`config.mk`:
```
export PLATFORM = asap7
export DESIGN_NAME = inst_fetch_queue
export DESIGN_NICKNAME = d
export VERILOG_FILES = /design/src/rtl/inst_fetch_queue.sv
export SDC_FILE = /design/constraint.sdc
export NUM_CORES = 1
export LEC_CHECK = 0
export BUFFER_PORTS_ARGS = -buffer_cell BUFx2_ASAP7_75t_R
export CAP_MARGIN = 20
export CORE_ASPECT_RATIO = 2
export CORE_MARGIN = 1.2
export CORE_UTILIZATION = 50
export CORNER = TC
export DETAILED_ROUTE_END_ITERATION = 16
export PLACE_DENSITY = 0.71
export SYNTH_ARGS = -nofsm -noshare
export SYNTH_HDL_FRONTEND = slang
export SYNTH_SLANG_ARGS = --single-unit
```
`constraint.sdc`:
```
# times in ps, capacitances in fF
create_clock -name clock -period 909 [get_ports clock]
set_clock_uncertainty 5 [all_clocks]
set_input_delay 45.45 -clock clock [delete_from_list [all_inputs] [get_ports clock]]
set_output_delay 45.45 -clock clock [all_outputs]
set_load 5 [all_outputs]
```
`src/rtl/inst_fetch_queue.sv`:
```
`default_nettype none
// +--------------------------------------------------------------------------+
// | Module   : inst_fetch_queue                                              |
// | Brief    : Instruction fetch unit with a credit-controlled queue between |
// |            a one-cycle-latency SRAM and the decode stage. Redirects      |
// |            flush the queue and kill the response still in flight.       |
// | Revision : 1.0 - initial release                                         |
// +--------------------------------------------------------------------------+
module inst_fetch_queue #(
  parameter int unsigned            DEPTH      = 4,
  parameter int unsigned            ADDR_WIDTH = 32,
  parameter int unsigned            DATA_WIDTH = 32,
  parameter logic [ADDR_WIDTH-1:0]  RESET_PC   = 32'hbfc00000
) (
  input  logic                          clock,
  input  logic                          reset_,
  output logic                          instruction_enabled,
  output logic [ADDR_WIDTH-1:0]         instruction_address,
  input  logic [DATA_WIDTH-1:0]         instruction_read_data,
  input  logic                          redirect_valid,
  input  logic [ADDR_WIDTH-1:0]         redirect_target,
  input  logic                          id_allow_in,
  output logic                          out_valid,
  output logic [ADDR_WIDTH-1:0]         out_program_count,
  output logic [DATA_WIDTH-1:0]         out_instruction,
  output logic [$clog2(DEPTH+1)-1:0]    occupancy
);

  localparam int unsigned     PTR_W   = (DEPTH > 1) ? $clog2(DEPTH) : 1;
  localparam int unsigned     CNT_W   = $clog2(DEPTH+1);
  localparam logic [CNT_W:0]  DEPTH_C = (CNT_W+1)'(DEPTH);

  logic [ADDR_WIDTH-1:0] fetch_pc_q,    fetch_pc_d;
  logic                  inflight_q,    inflight_d;
  logic [ADDR_WIDTH-1:0] inflight_pc_q, inflight_pc_d;
  logic [PTR_W-1:0]      head_q,        head_d;
  logic [PTR_W-1:0]      tail_q,        tail_d;
  logic [CNT_W-1:0]      count_q,       count_d;

  logic [ADDR_WIDTH-1:0] mem_pc_q   [DEPTH];
  logic [DATA_WIDTH-1:0] mem_data_q [DEPTH];

  logic [CNT_W:0]        credit;
  logic                  issue;
  logic                  push;
  logic                  pop;

  // Handshake decisions: credit counts stored entries plus the response in
  // flight, so a queue slot is always reserved before a request goes out.
  always_comb begin
    credit = {1'b0, count_q} + {{CNT_W{1'b0}}, inflight_q};
    issue  = reset_ && !redirect_valid && (credit < DEPTH_C);
    push   = inflight_q && !redirect_valid;
    pop    = (count_q != '0) && id_allow_in && !redirect_valid;
  end

  // Next-state computation; a redirect overrides pop, push and issue.
  always_comb begin
    fetch_pc_d    = fetch_pc_q;
    inflight_d    = 1'b0;
    inflight_pc_d = inflight_pc_q;
    head_d        = head_q;
    tail_d        = tail_q;
    count_d       = count_q;
    if (redirect_valid) begin
      // Word-align the target; emptying the queue just collapses head onto tail.
      fetch_pc_d = redirect_target & ~ADDR_WIDTH'(3);
      head_d     = tail_q;
      count_d    = '0;
    end else begin
      inflight_d = issue;
      if (issue) begin
        fetch_pc_d    = fetch_pc_q + ADDR_WIDTH'(4);
        inflight_pc_d = fetch_pc_q;
      end
      if (push) tail_d = tail_q + PTR_W'(1);
      if (pop)  head_d = head_q + PTR_W'(1);
      case ({push, pop})
        2'b10:   count_d = count_q + CNT_W'(1);
        2'b01:   count_d = count_q - CNT_W'(1);
        default: count_d = count_q;
      endcase
    end
  end

  // Control state registers with synchronous active-low reset.
  always_ff @(posedge clock) begin
    if (!reset_) begin
      fetch_pc_q    <= RESET_PC;
      inflight_q    <= 1'b0;
      inflight_pc_q <= RESET_PC;
      head_q        <= '0;
      tail_q        <= '0;
      count_q       <= '0;
    end else begin
      fetch_pc_q    <= fetch_pc_d;
      inflight_q    <= inflight_d;
      inflight_pc_q <= inflight_pc_d;
      head_q        <= head_d;
      tail_q        <= tail_d;
      count_q       <= count_d;
    end
  end

  // Entry storage: the surviving response lands at the tail with its PC.
  always_ff @(posedge clock) begin
    if (reset_ && push) begin
      mem_pc_q[tail_q]   <= inflight_pc_q;
      mem_data_q[tail_q] <= instruction_read_data;
    end
  end

  // Outputs come from registered state only, never straight from SRAM data.
  always_comb begin
    instruction_enabled = issue;
    instruction_address = fetch_pc_q;
    out_valid           = (count_q != '0);
    out_program_count   = mem_pc_q[head_q];
    out_instruction     = mem_data_q[head_q];
    occupancy           = count_q;
  end

endmodule
`default_nettype wire

```
==> Word level (Yosys, flattened, before mapping) <==
Memories as Yosys holds them, arrays and structs flattened. A register that Yosys moved wholly into a read port is not among the register bits.
Index checks and enable logic that the tools add are counted.
{ "word_totals": {"n_memories": 2, "ram_bits": 256, "output_inout_bits": 101, "reg_bits": 72, "elab_cells": 45, "in_bits": 68} }
{ "mem_list": {"columns": ["memory", "depth", "width", "read_ports", "rd_ports_with_merged_regs", "wr", "line", "rtl"], "rows": [
  ["mem_data_q", 4, 32, 1, 1, 1, "41", "logic [DATA_WIDTH-1:0] mem_data_q [DEPTH];"],
  ["mem_pc_q", 4, 32, 1, 1, 1, "40", "logic [ADDR_WIDTH-1:0] mem_pc_q [DEPTH];"]
]} }
{ "classes": {"n_addsub": 6, "mux": 11, "reduce_logical": 14, "n_bitwise": 2, "order_cmp": 1, "n_eq_ne": 2} }
{ "ops": {"columns": ["cell", "n"], "rows": [
  ["$mux 32", 2],
  ["$add 32x3->32 const B", 1],
  ["$mux 2", 6],
  ["$logic_and 1x1->1", 6],
  ["$pmux 3 s2", 1],
  ["$reduce_bool 2->1", 3],
  ["$add 2x1->2 const B", 2],
  ["$add 3x1->4", 1],
  ["$lt 4x3->1 const B", 1],
  ["$reduce_and 2->1", 2],
  ["$add 3x1->3 const B", 1],
  ["$reduce_bool 3->1", 1],
  ["$sub 3x1->3 const B", 1],
  ["$eq 2x1->1 const B", 1],
  ["$eq 2x2->1 const B", 1],
  ["$mux 1", 2],
  ["$not 1->1", 2],
  ["$reduce_or 2->1", 1],
  ["$logic_not 1->1", 1]
]} }

==> Logic depth before layout (Yosys ltp) <==
Gate-level depths: netlist of run 1.
{ "logic_depth": {"word_depth": 7, "mapped_depth": 8} }

==> Worst setup path before layout of run 1 <==
Ideal clock, no wire load.
{ "synth_path": {"path_kind": "flip-flop to output port", "startpoint": "reg count_q[2], in the netlist occupancy[2]", "endpoint": "out instruction_enabled", "required_time_ps": 858.6, "path_stages_with_launch": 6, "path_slack_ps": 597.2, "n_path_buf": 2, "arrival_ps": 261.3, "cell_sequence": "DFFHQNx1 INVx1 OR4x1 INVx2 BUFx2 BUFx3"} }
{ "synth_via": {"elab_chain_len": 3} }
{ "synth_rtl": {"columns": ["item", "line", "rtl"], "rows": [
  ["from (decl)", "38", "logic [CNT_W-1:0] count_q, count_d;"],
  ["from (signal assigned)", "101", "count_q <= count_d;"],
  ["$add 3x1->4", "51", "credit = {1'b0, count_q} + {{CNT_W{1'b0}}, inflight_q};"],
  ["$lt 4x3->1", "52", "issue = reset_ && !redirect_valid && (credit < DEPTH_C);"],
  ["$logic_and 1x1->1", "52", null],
  ["to (decl)", "17", "output logic instruction_enabled,"]
]} }
Every way passes these cells.

==> results of run 1 <==
==> layout make-up <==
class / count / area [um2] / area share, %
multi-input combinational: 1071 / 102 / 43.0
sequential: 318 / 92.8 / 39.1
timing repair buffer: 270 / 20.9 / 8.79
inverter: 194 / 8.51 / 3.59
tap: 214 / 6.24 / 2.63
clock buffer: 22 / 5.83 / 2.46
clock inverter: 5 / 0.889 / 0.375
tie: 4 / 0.175 / 0.0737
==> state kept, by name, summed over array words and instances, names as in the netlist, named ones only <==
register and cells:
head_q 2, inflight_pc_q 30, inflight_q 1, instruction_address 30, mem_data_q 128, mem_pc_q 120
occupancy 3, tail_q 2
==> layout by cell type (no fill, tap or decap), drive strengths merged <==
cell type / count
AND3: 19
OR2: 29
NAND2: 169
AO31: 1
DFFHQN: 318
NAND3: 1
XOR2: 2
INV: 197
OA31: 1
OA21: 138
AO22: 3
OR4: 10
NOR3: 4
CKINVDC: 2
OAI22: 1
AND4: 4
TIELO: 4
OR3: 23
AO211: 1
OA211: 85
AO221: 4
NOR2: 142
AO21: 268
AOI21: 30
BUF: 292
AO32: 16
OR5: 10
OAI21: 5
AND2: 94
AND5: 3
XNOR2: 8
==> cells by family after synthesis <==
kind of cell / after synthesis
compound gates: 553
simple gates: 508
buf+inv: 329
flops: 318
xor+xnor: 10
other cells: 1
==> worst min-delay path, stage by stage <==
cell and delay [ps]:
BUFx2 15, BUFx2 17, AO22x1 19, AO32x1 18
==> per-stage QoR <==
stage                     hold slack (ps)  setup slack (ps)
after floorplan                      48.6               597
after global placement               57.0               367
after detailed placement             57.8               366
after CTS                            2.69               369
after global routing                 2.43               275
final                                5.65               296
==> where the power goes <==
group          total, mW  internal (mW)  switching (mW)
registers          0.519          0.487          0.0320
clock network      0.279          0.138           0.142
logic              0.248          0.128           0.119
==> worst min path at each step <==
stage                              end  slack (ps)  cells after the start                      from
2_1_floorplan         mem_data_q[0][0]          49                      1  instruction_read_data[0]
3_5_place_dp         inflight_pc_q[31]          58                      1   instruction_address[31]
3_3_place_gp         inflight_pc_q[31]          57                      1   instruction_address[31]
6_report       instruction_address[11]           6                      4       redirect_target[11]
5_1_grt        instruction_address[15]           2                      4       redirect_target[15]
4_1_cts        instruction_address[15]           3                      4       redirect_target[15]
==> synthesized netlist by cell type <==
master and number:
OA21x2 138, AND3x1 19, XNOR2x2 8, XOR2x2 2, TIELOx1 1, AO21x1 268
AO22x1 3, OA31x2 1, NOR3x1 4, BUFx3 7, NAND2x1 169, DFFHQNx1 318
NAND3x1 1, BUFx2 128, AO31x2 1, OAI22x1 1, INVx1 193, AO211x2 1
OR5x1 10, AO221x1 4, AOI21x1 30, AND4x1 4, OA211x2 85, OR3x1 23
NOR2x1 142, OR2x2 29, AO32x1 16, AND2x2 94, OR4x1 10, AND5x1 3
OAI21x1 5, INVx2 1
==> metal layers <==
layer  vias to the layer above  part of all wire (%)  global-route usage (%)
M2                        7962                    37                    20.4
M1                        5941                     -                       -
M6                           0                     0                       0
M7                           -                     0                       0
M5                           0                   2.5                    1.95
M3                         713                    52                    20.9
M4                          79                   8.9                    2.17
==> timing repair <==
item	CTS	global route
setup buffers	0	0
hold endpoints to repair	154	0
hold buffers	91	0
==> flow_summary.toml, run 1 <==
[clock_network]
path_clk_slew_ps = 24
cts.sinks = 318
numCtsBuffers = 16
cts.repair.resized = 0
cts_root_buffer = "BUFx8"
cts_max_level = 1
clk_latency_ps = 88
cts_buffer_depth = 3
cts_tree = "built"

[synthesis]
synth-seq-cells = 318
synth_comb_area_leader = "compound AO/OA/AOI/OAI gates"
synth_adder_area_share_pct = 0
synth.top_cell.area_share_pct = 43.5
netlist.top_cell.by_area = "DFFHQNx1"
syn_inst = 1719
synth-compound-area-share_pct = 25.9
syn_avg_cell_area_um2 = 0.124
yosys.area_share.simple_pct = 21.3
synth_warnings = 1
yosysSeqAreaShare_pct = 43.5
synth_cell_types = 32
synth_area_um2 = 213
synth_xor_area_share_pct = 0.752
synth_area_leaders = "DFFHQNx1, AO21x1, NAND2x1, OA21x2, NOR2x1"

[critical_path]
r2r_slack_ps = 446
cpLargestDelayFamily = "buffers and inverters"
cp.required_ps = 859
worst_path_most_repeated_cell = "BUFx24"
critical_path_class = "flop to primary output"
crit_end = "out_instruction[8]"
worstReg2RegStart = "inflight_q"
cp_num_cells = 6
path_cells = "BUFx10 > BUFx24 > BUFx24 > OA211x2 > AO21x1 > BUFx2"
crit_fanout = 94
worst_setup_path_start_kind = "flop"
rr_worst_depth = 6
critical_path.slowest_cell = "DFFHQNx3"
cp.arrival_ps = 562
worst-path-buf-inv = 4
slowest_delay_ps = 131
cp-end-kind = "primary output"
reg2reg_to = "mem_data_q[1][24]"

[route]
m2Wirelength_um = 1580
first_iter_violations = 334
drc = 0
vias = 14700
wirelength_um = 4280
wl_m4_um = 379
first_pass_iters = 4
avgRoutedWirePerCell_um = 2.04
wl_m3_um = 2220
ant_nets = 0
vias_per_cell = 7.00

[global_route]
overflow = 0
grt_max_degree = 197
grt_usage_pct = 9.43
grt_pass1_vias = 14000
grt_first_pass_wirelength_um = 6790

[floorplan]
fp.dieW_um = 17.0
initial_core_util_pct = 50.9
fp.dieH_um = 31.6
pin_count = 169
core_um2 = 420
rows = 107
dieArea_um2 = 538

[timing]
finalHoldViolCount = 0
rsz0062_at_grt = "no"
tns_ps = 0
relSlewSlack_pct = 26.8
setup_viol = 0
fmax_ghz = 1.63
finalMaxSlewViolations = 0
worstMarginPinSlew_ps = 234
period_needed_ps = 613
fin_crit_sh_pct = 67.4

[final_layout]
final_layout_size_suffix_gt1_share_pct = 35.0
fillCellCount = 2143
syn_to_final_growth_pct = 11.3
stdcell_area_um2 = 237
nNetsFinal = 1943
antennaDiodeCount = 0
fin_cells = 2098
fin_util_pct = 56.6

[power_and_ir_drop]
ir_worst_vdd_mv = 2.01
p_leak_nw = 216
powerDensity_nw_per_um2 = 4400
p_total_mw = 1.05

[status]
status = "completed"

[min_path]
hold_path.class = "input pin to flop"

[placed_design]
placed_area_um2 = 223
port_buffers = 162
dp_hpwl_um = 2650
gp_congestion = 0.520
dp.cells = 1978

[run]
maxCapViolCount = 0
Note: power is estimated with default switching activity, not from simulation.
==> inputs of run 2 (changes only) <==
Settings changed: ABC_AREA set to 1.
Clock period 909 ps to 590 ps, I/O delays scaled along.
==> run 2 against run 1 <==
Against the previous run: final cell count grew 4.7%; utilization rose by 1.7 points; sequential power grew 55%; via count about the same; hold slack got worse by 1.9 ps; register-to-register slack got worse by 250 ps; synthesized cell count down 1.3%; count of clock-buffer cells in the layout rose by 2; critical path type unchanged; critical endpoint is now out_instruction[13]; largest cell class unchanged.
==> flow_summary.toml, run 2 <==
[status]
status = "completed"

[final_layout]
layout_common_cells = "AO21x1, BUFx2, NOR2x1"
final_layout_size_suffix_gt1_share_pct = 24.9
layout_commonest_cell = "AO21x1"
fin_cells = 2197
largest_reg_flops = 128
fillCellCount = 2112
nNetsFinal = 2041
stdcell_area_um2 = 245
top_register = "mem_data_q"
top_regs = "mem_data_q: 128 flops, mem_pc_q: 120 flops"
antennaDiodeCount = 0
multi_input_comb_area_um2 = 107
syn_to_final_growth_pct = 14.5
regArea_um2 = 92.8
fin_util_pct = 58.3

[power_and_ir_drop]
ir_worst_vdd_mv = 3.51
p_leak_nw = 206
p_total_mw = 1.63
powerDensity_nw_per_um2 = 6630

[critical_path]
cp.arrival_ps = 392
crit_fanout = 68
cp-end-kind = "primary output"
worst_setup_path_start_kind = "flop"
critical_path_class = "flop to primary output"
cp.required_ps = 556

[placed_design]
placed_area_um2 = 224
dp_hpwl_um = 2680
port_buffers = 162
dp.cells = 1966
dpl_worst_slack_ps = 142
gp_congestion = 0.556

[floorplan]
fp.dieH_um = 31.7
rows = 107
initial_core_util_pct = 50.9
core_um2 = 421
fp.dieW_um = 17.0
pin_count = 169
dieArea_um2 = 540

[timing]
finalHoldViolCount = 0
rsz0062_at_grt = "no"
finalMaxSlewViolations = 0
tns_ps = 0
relSlewSlack_pct = 35.0
fmax_ghz = 2.35
period_needed_ps = 426
hold_ws_ps = 3.74
worst_slack_ps = 164
setup_viol = 0
fin_crit_sh_pct = 72.3
worstMarginPinSlew_ps = 208

[clock_network]
numCtsBuffers = 16
clk_latency_ps = 88
cts.repair.resized = 0
path_clk_slew_ps = 24
cts_root_buffer = "BUFx8"
cts.sinks = 318
cts_buffer_depth = 3
holdBufCountCts = 203
cts_max_level = 1
cts_setup_buffers = 0
cts_tree = "built"

[route]
avgRoutedWirePerCell_um = 1.96
m2Wirelength_um = 1570
wirelength_um = 4300
drc = 0
vias_per_cell = 6.69
vias = 14700
wl_m3_um = 2300
first_iter_violations = 298
ant_nets = 0
first_pass_iters = 4
wl_m4_um = 361

[synthesis]
synth-seq-cells = 318
synth_area_leaders = "DFFHQNx1, AO21x1, NOR2x1, NAND2x1, AOI21x1"
synth_area_um2 = 214
synth_warnings = 1
synthTopCellsByCount = "AO21x1, NOR2x1, DFFHQNx1"
synth_adder_area_share_pct = 0
yosys.area_share.simple_pct = 21.9
synth_xor_area_share_pct = 0.374
synth.most_common_cell = "AO21x1"
synth_comb_area_leader = "compound AO/OA/AOI/OAI gates"
syn_avg_cell_area_um2 = 0.126
netlist.top_cell.by_area = "DFFHQNx1"
yosysSeqAreaShare_pct = 43.3
syn_inst = 1696
synth.top_cell.area_share_pct = 43.3
synth-compound-area-share_pct = 27.8
synthArstFlopShare_pct = 0
synth_ff_type = "DFFHQNx1"
synth_cell_types = 30

[min_path]
hold_path.class = "input pin to flop"

[global_route]
grt_pass1_vias = 14400
grt_first_pass_wirelength_um = 6840
overflow = 0
grt_max_degree = 125
grt_usage_pct = 9.46

[run]
maxCapViolCount = 0
run 2: final timing paths:
| kind | end | slack (ps) | startpoint | cells after the start |
|---|---|---|---|---|
| worst min register to register | inflight_pc_q[17] | 53 | inflight_pc_q[17] | 1 |
| worst max-delay path | out_instruction[13] | 164 | flop | 6 |
| worst max register to register | instruction_address[16] | 196 | occupancy[0] | 6 |
| worst min-delay path | instruction_address[15] | 4 | redirect_target[15] | 6 |
run 2: critical path, cell delays in order, from the launching register on:
cell and delay (ps):
DFFHQNx3 75, INVx3 54, BUFx6f 67, AO21x1 30, AO21x1 19, NAND2x1 12
BUFx2 28
run 2: area by class of cell:
cell class,count,area share [%]
inverter,91,1.71
timing repair buffer,380,11.6
tie,4,0.0713
multi-input combinational,1162,43.7
tap,214,2.54
clock buffer,24,2.41
clock inverter,4,0.137
sequential,318,37.8
run 2: per-layer routing:
layer,up-vias,track usage (%),share of wire (%)
M1,6125,-,-
M2,7893,19.8,36
M3,614,21.9,53
M4,65,2.22,8.4
M5,0,1.43,1.6
M6,0,0,0
M7,-,0,0
run 2: logic make-up after synthesis:
kind of cell / after synthesis
other: 1
xor gates and xnor gates: 5
and+or+nand+nor: 520
DFF: 318
buffers and inverters: 215
AOI/OAI and AO/OA: 637
run 2: report_power, final:
| part | leakage (nW) | switching, mW | internal [mW] |
|---|---|---|---|
| Combinational | 126 | 0.200 | 0.198 |
| Sequential | 70.3 | 0.0514 | 0.753 |
| Clock | 9.42 | 0.215 | 0.211 |
| Total | 206 | 0.466 | 1.16 |
==> inputs of run 3 (changes only) <==
Settings changed: ABC_AREA 1 to 0.
Clock period 590 ps to 435 ps, I/O delays scaled along.
==> run 3 against run 2 <==
Against the previous run: register-to-register slack lost 120 ps; first-iteration DRC count shrank 1.3%; flip-flop and latch count is the same; count of clock-buffer cells in the layout shrank 1; clock power grew 37%; combinational power grew 37%; die area shrank 0.40%; critical path type unchanged; largest cell class unchanged.
==> flow_summary.toml, run 3 (synthesis results as in run 1) <==
[status]
status = "completed"

[clock_network]
cts_max_level = 1
cts.sinks = 318
cts_tree = "built"
numCtsBuffers = 16
path_clk_slew_ps = 19
cts_buffer_depth = 3
clk_latency_ps = 87
cts.repair.resized = 0
cts_root_buffer = "BUFx8"

[min_path]
hold_path_depth = 6
hold_path_end = "instruction_address[20]"
hold_path.class = "input pin to flop"
worstHoldStart = "redirect_target[20]"

[global_route]
overflow = 0
grt_usage_pct = 9.71
grt_pass1_vias = 14600
grt_max_degree = 74
grt_first_pass_wirelength_um = 7000

[critical_path]
worstReg2RegStart = "instruction_address[9]"
rr_worst_depth = 6
worst-path-buf-inv = 2
cp-end-kind = "primary output"
r2r_slack_ps = 74
cp.required_ps = 408
critical_path_class = "flop to primary output"
cp.arrival_ps = 378
cpLargestDelayFamily = "flip-flops"
cp_num_cells = 4
slowest_delay_ps = 104
crit_fanout = 60
worst_setup_path_start_kind = "flop"
critical_path.slowest_cell = "DFFHQNx3"
path_cells = "BUFx10 > OA211x2 > AO21x1 > BUFx2"
reg2reg_to = "instruction_address[20]"

[final_layout]
top_register = "mem_data_q"
antennaDiodeCount = 0
nNetsFinal = 2069
layout_commonest_cell = "BUFx2"
syn_to_final_growth_pct = 15.5
top_regs = "mem_data_q: 128 flops, mem_pc_q: 120 flops"
stdcell_area_um2 = 246
largest_reg_flops = 128
fillCellCount = 2152
fin_cells = 2225
layout_common_cells = "BUFx2, DFFHQNx1, AO21x1"
final_layout_size_suffix_gt1_share_pct = 39.1

[floorplan]
dieArea_um2 = 538
fp.dieW_um = 17.0
core_um2 = 420
fp.dieH_um = 31.6
initial_core_util_pct = 50.9
pin_count = 169
rows = 107

[route]
avgRoutedWirePerCell_um = 1.97
vias = 15200
vias_per_cell = 6.84
first_pass_iters = 6
first_iter_violations = 294
m2Wirelength_um = 1620
wl_m4_um = 374
wl_m3_um = 2310
drc = 0
ant_nets = 0
wirelength_um = 4390

[placed_design]
port_buffers = 162
dp.cells = 1990
dpl_worst_slack_ps = 86.6
placed_area_um2 = 225
gp_congestion = 0.535
dp_hpwl_um = 2710

[timing]
setup_viol = 0
tns_ps = 0
hold_ws_ps = 4.43
worstMarginPinSlew_ps = 219
period_needed_ps = 405
fin_crit_sh_pct = 93.1
rsz0062_at_grt = "no"
worst_slack_ps = 30.0
finalHoldViolCount = 0
relSlewSlack_pct = 31.5
fmax_ghz = 2.47
finalMaxSlewViolations = 0

[power_and_ir_drop]
ir_worst_vdd_mv = 3.64
p_leak_nw = 226
powerDensity_nw_per_um2 = 8980

[run]
maxCapViolCount = 0
==> run 3: layout make-up <==
class                           instances  area [um2]  area share [%]
Clock buffer                           23        5.86            2.38
Clock inverter                          5       0.700           0.284
Inverter                              194        8.51            3.45
Multi-Input combinational cell       1071         102            41.5
Sequential cell                       318        92.8            37.6
Tap cell                              214        6.24            2.53
Tie cell                                4       0.175          0.0710
Timing Repair Buffer                  396        30.0            12.2
==> run 3: how the worst max path moves through the flow <==
| stage | startpoint | end |
|---|---|---|
| floorplan | instruction_address[9] | instruction_address[26] |
| finish | flop | out_instruction[18] |
| CTS | flop | out_program_count[23] |
| global route | flop | out_program_count[28] |
| detailed placement | instruction_address[9] | instruction_address[20] |
| global placement | instruction_address[9] | instruction_address[20] |
==> run 3: worst reg2reg max path, stage by stage, from the launching register on <==
cell and delay (ps):
DFFHQNx1 78, OR5x1 60, OR3x1 78, BUFx3 52, OR4x1 40, AND3x1 18, OA21x2 23
==> run 3: repair_timing <==
action                    in CTS  in global routing
hold endpoints to repair     169                  1
hold buffers                 206                  1
setup buffers                  0                  0
==> run 3: per-layer routing <==
| metal | share of wire, % | up-vias | global-route usage [%] |
|---|---|---|---|
| M1 | - | 6194 | - |
| M3 | 53 | 734 | 22.0 |
| M5 | 1.9 | 0 | 1.66 |
| M4 | 8.5 | 71 | 2.21 |
| M6 | 0 | 0 | 0 |
| M7 | 0 | - | 0 |
| M2 | 37 | 8224 | 20.8 |
==> run 3: through the flow <==
stage	power (mW)	util, %
3_3_place_gp	1.62	53.6
2_1_floorplan	1.52	-
4_1_cts	2.22	58.7
5_1_grt	2.27	58.7
6_report	2.21	58.7
3_5_place_dp	1.62	53.6
==> run 3: where the power goes <==
group          leakage, nW  switching (mW)  total [mW]  internal [mW]
combinational          146           0.258       0.546          0.288
sequential            71.0          0.0662        1.08           1.02
clock                 9.59           0.294       0.582          0.288
total                  226           0.618        2.21           1.59
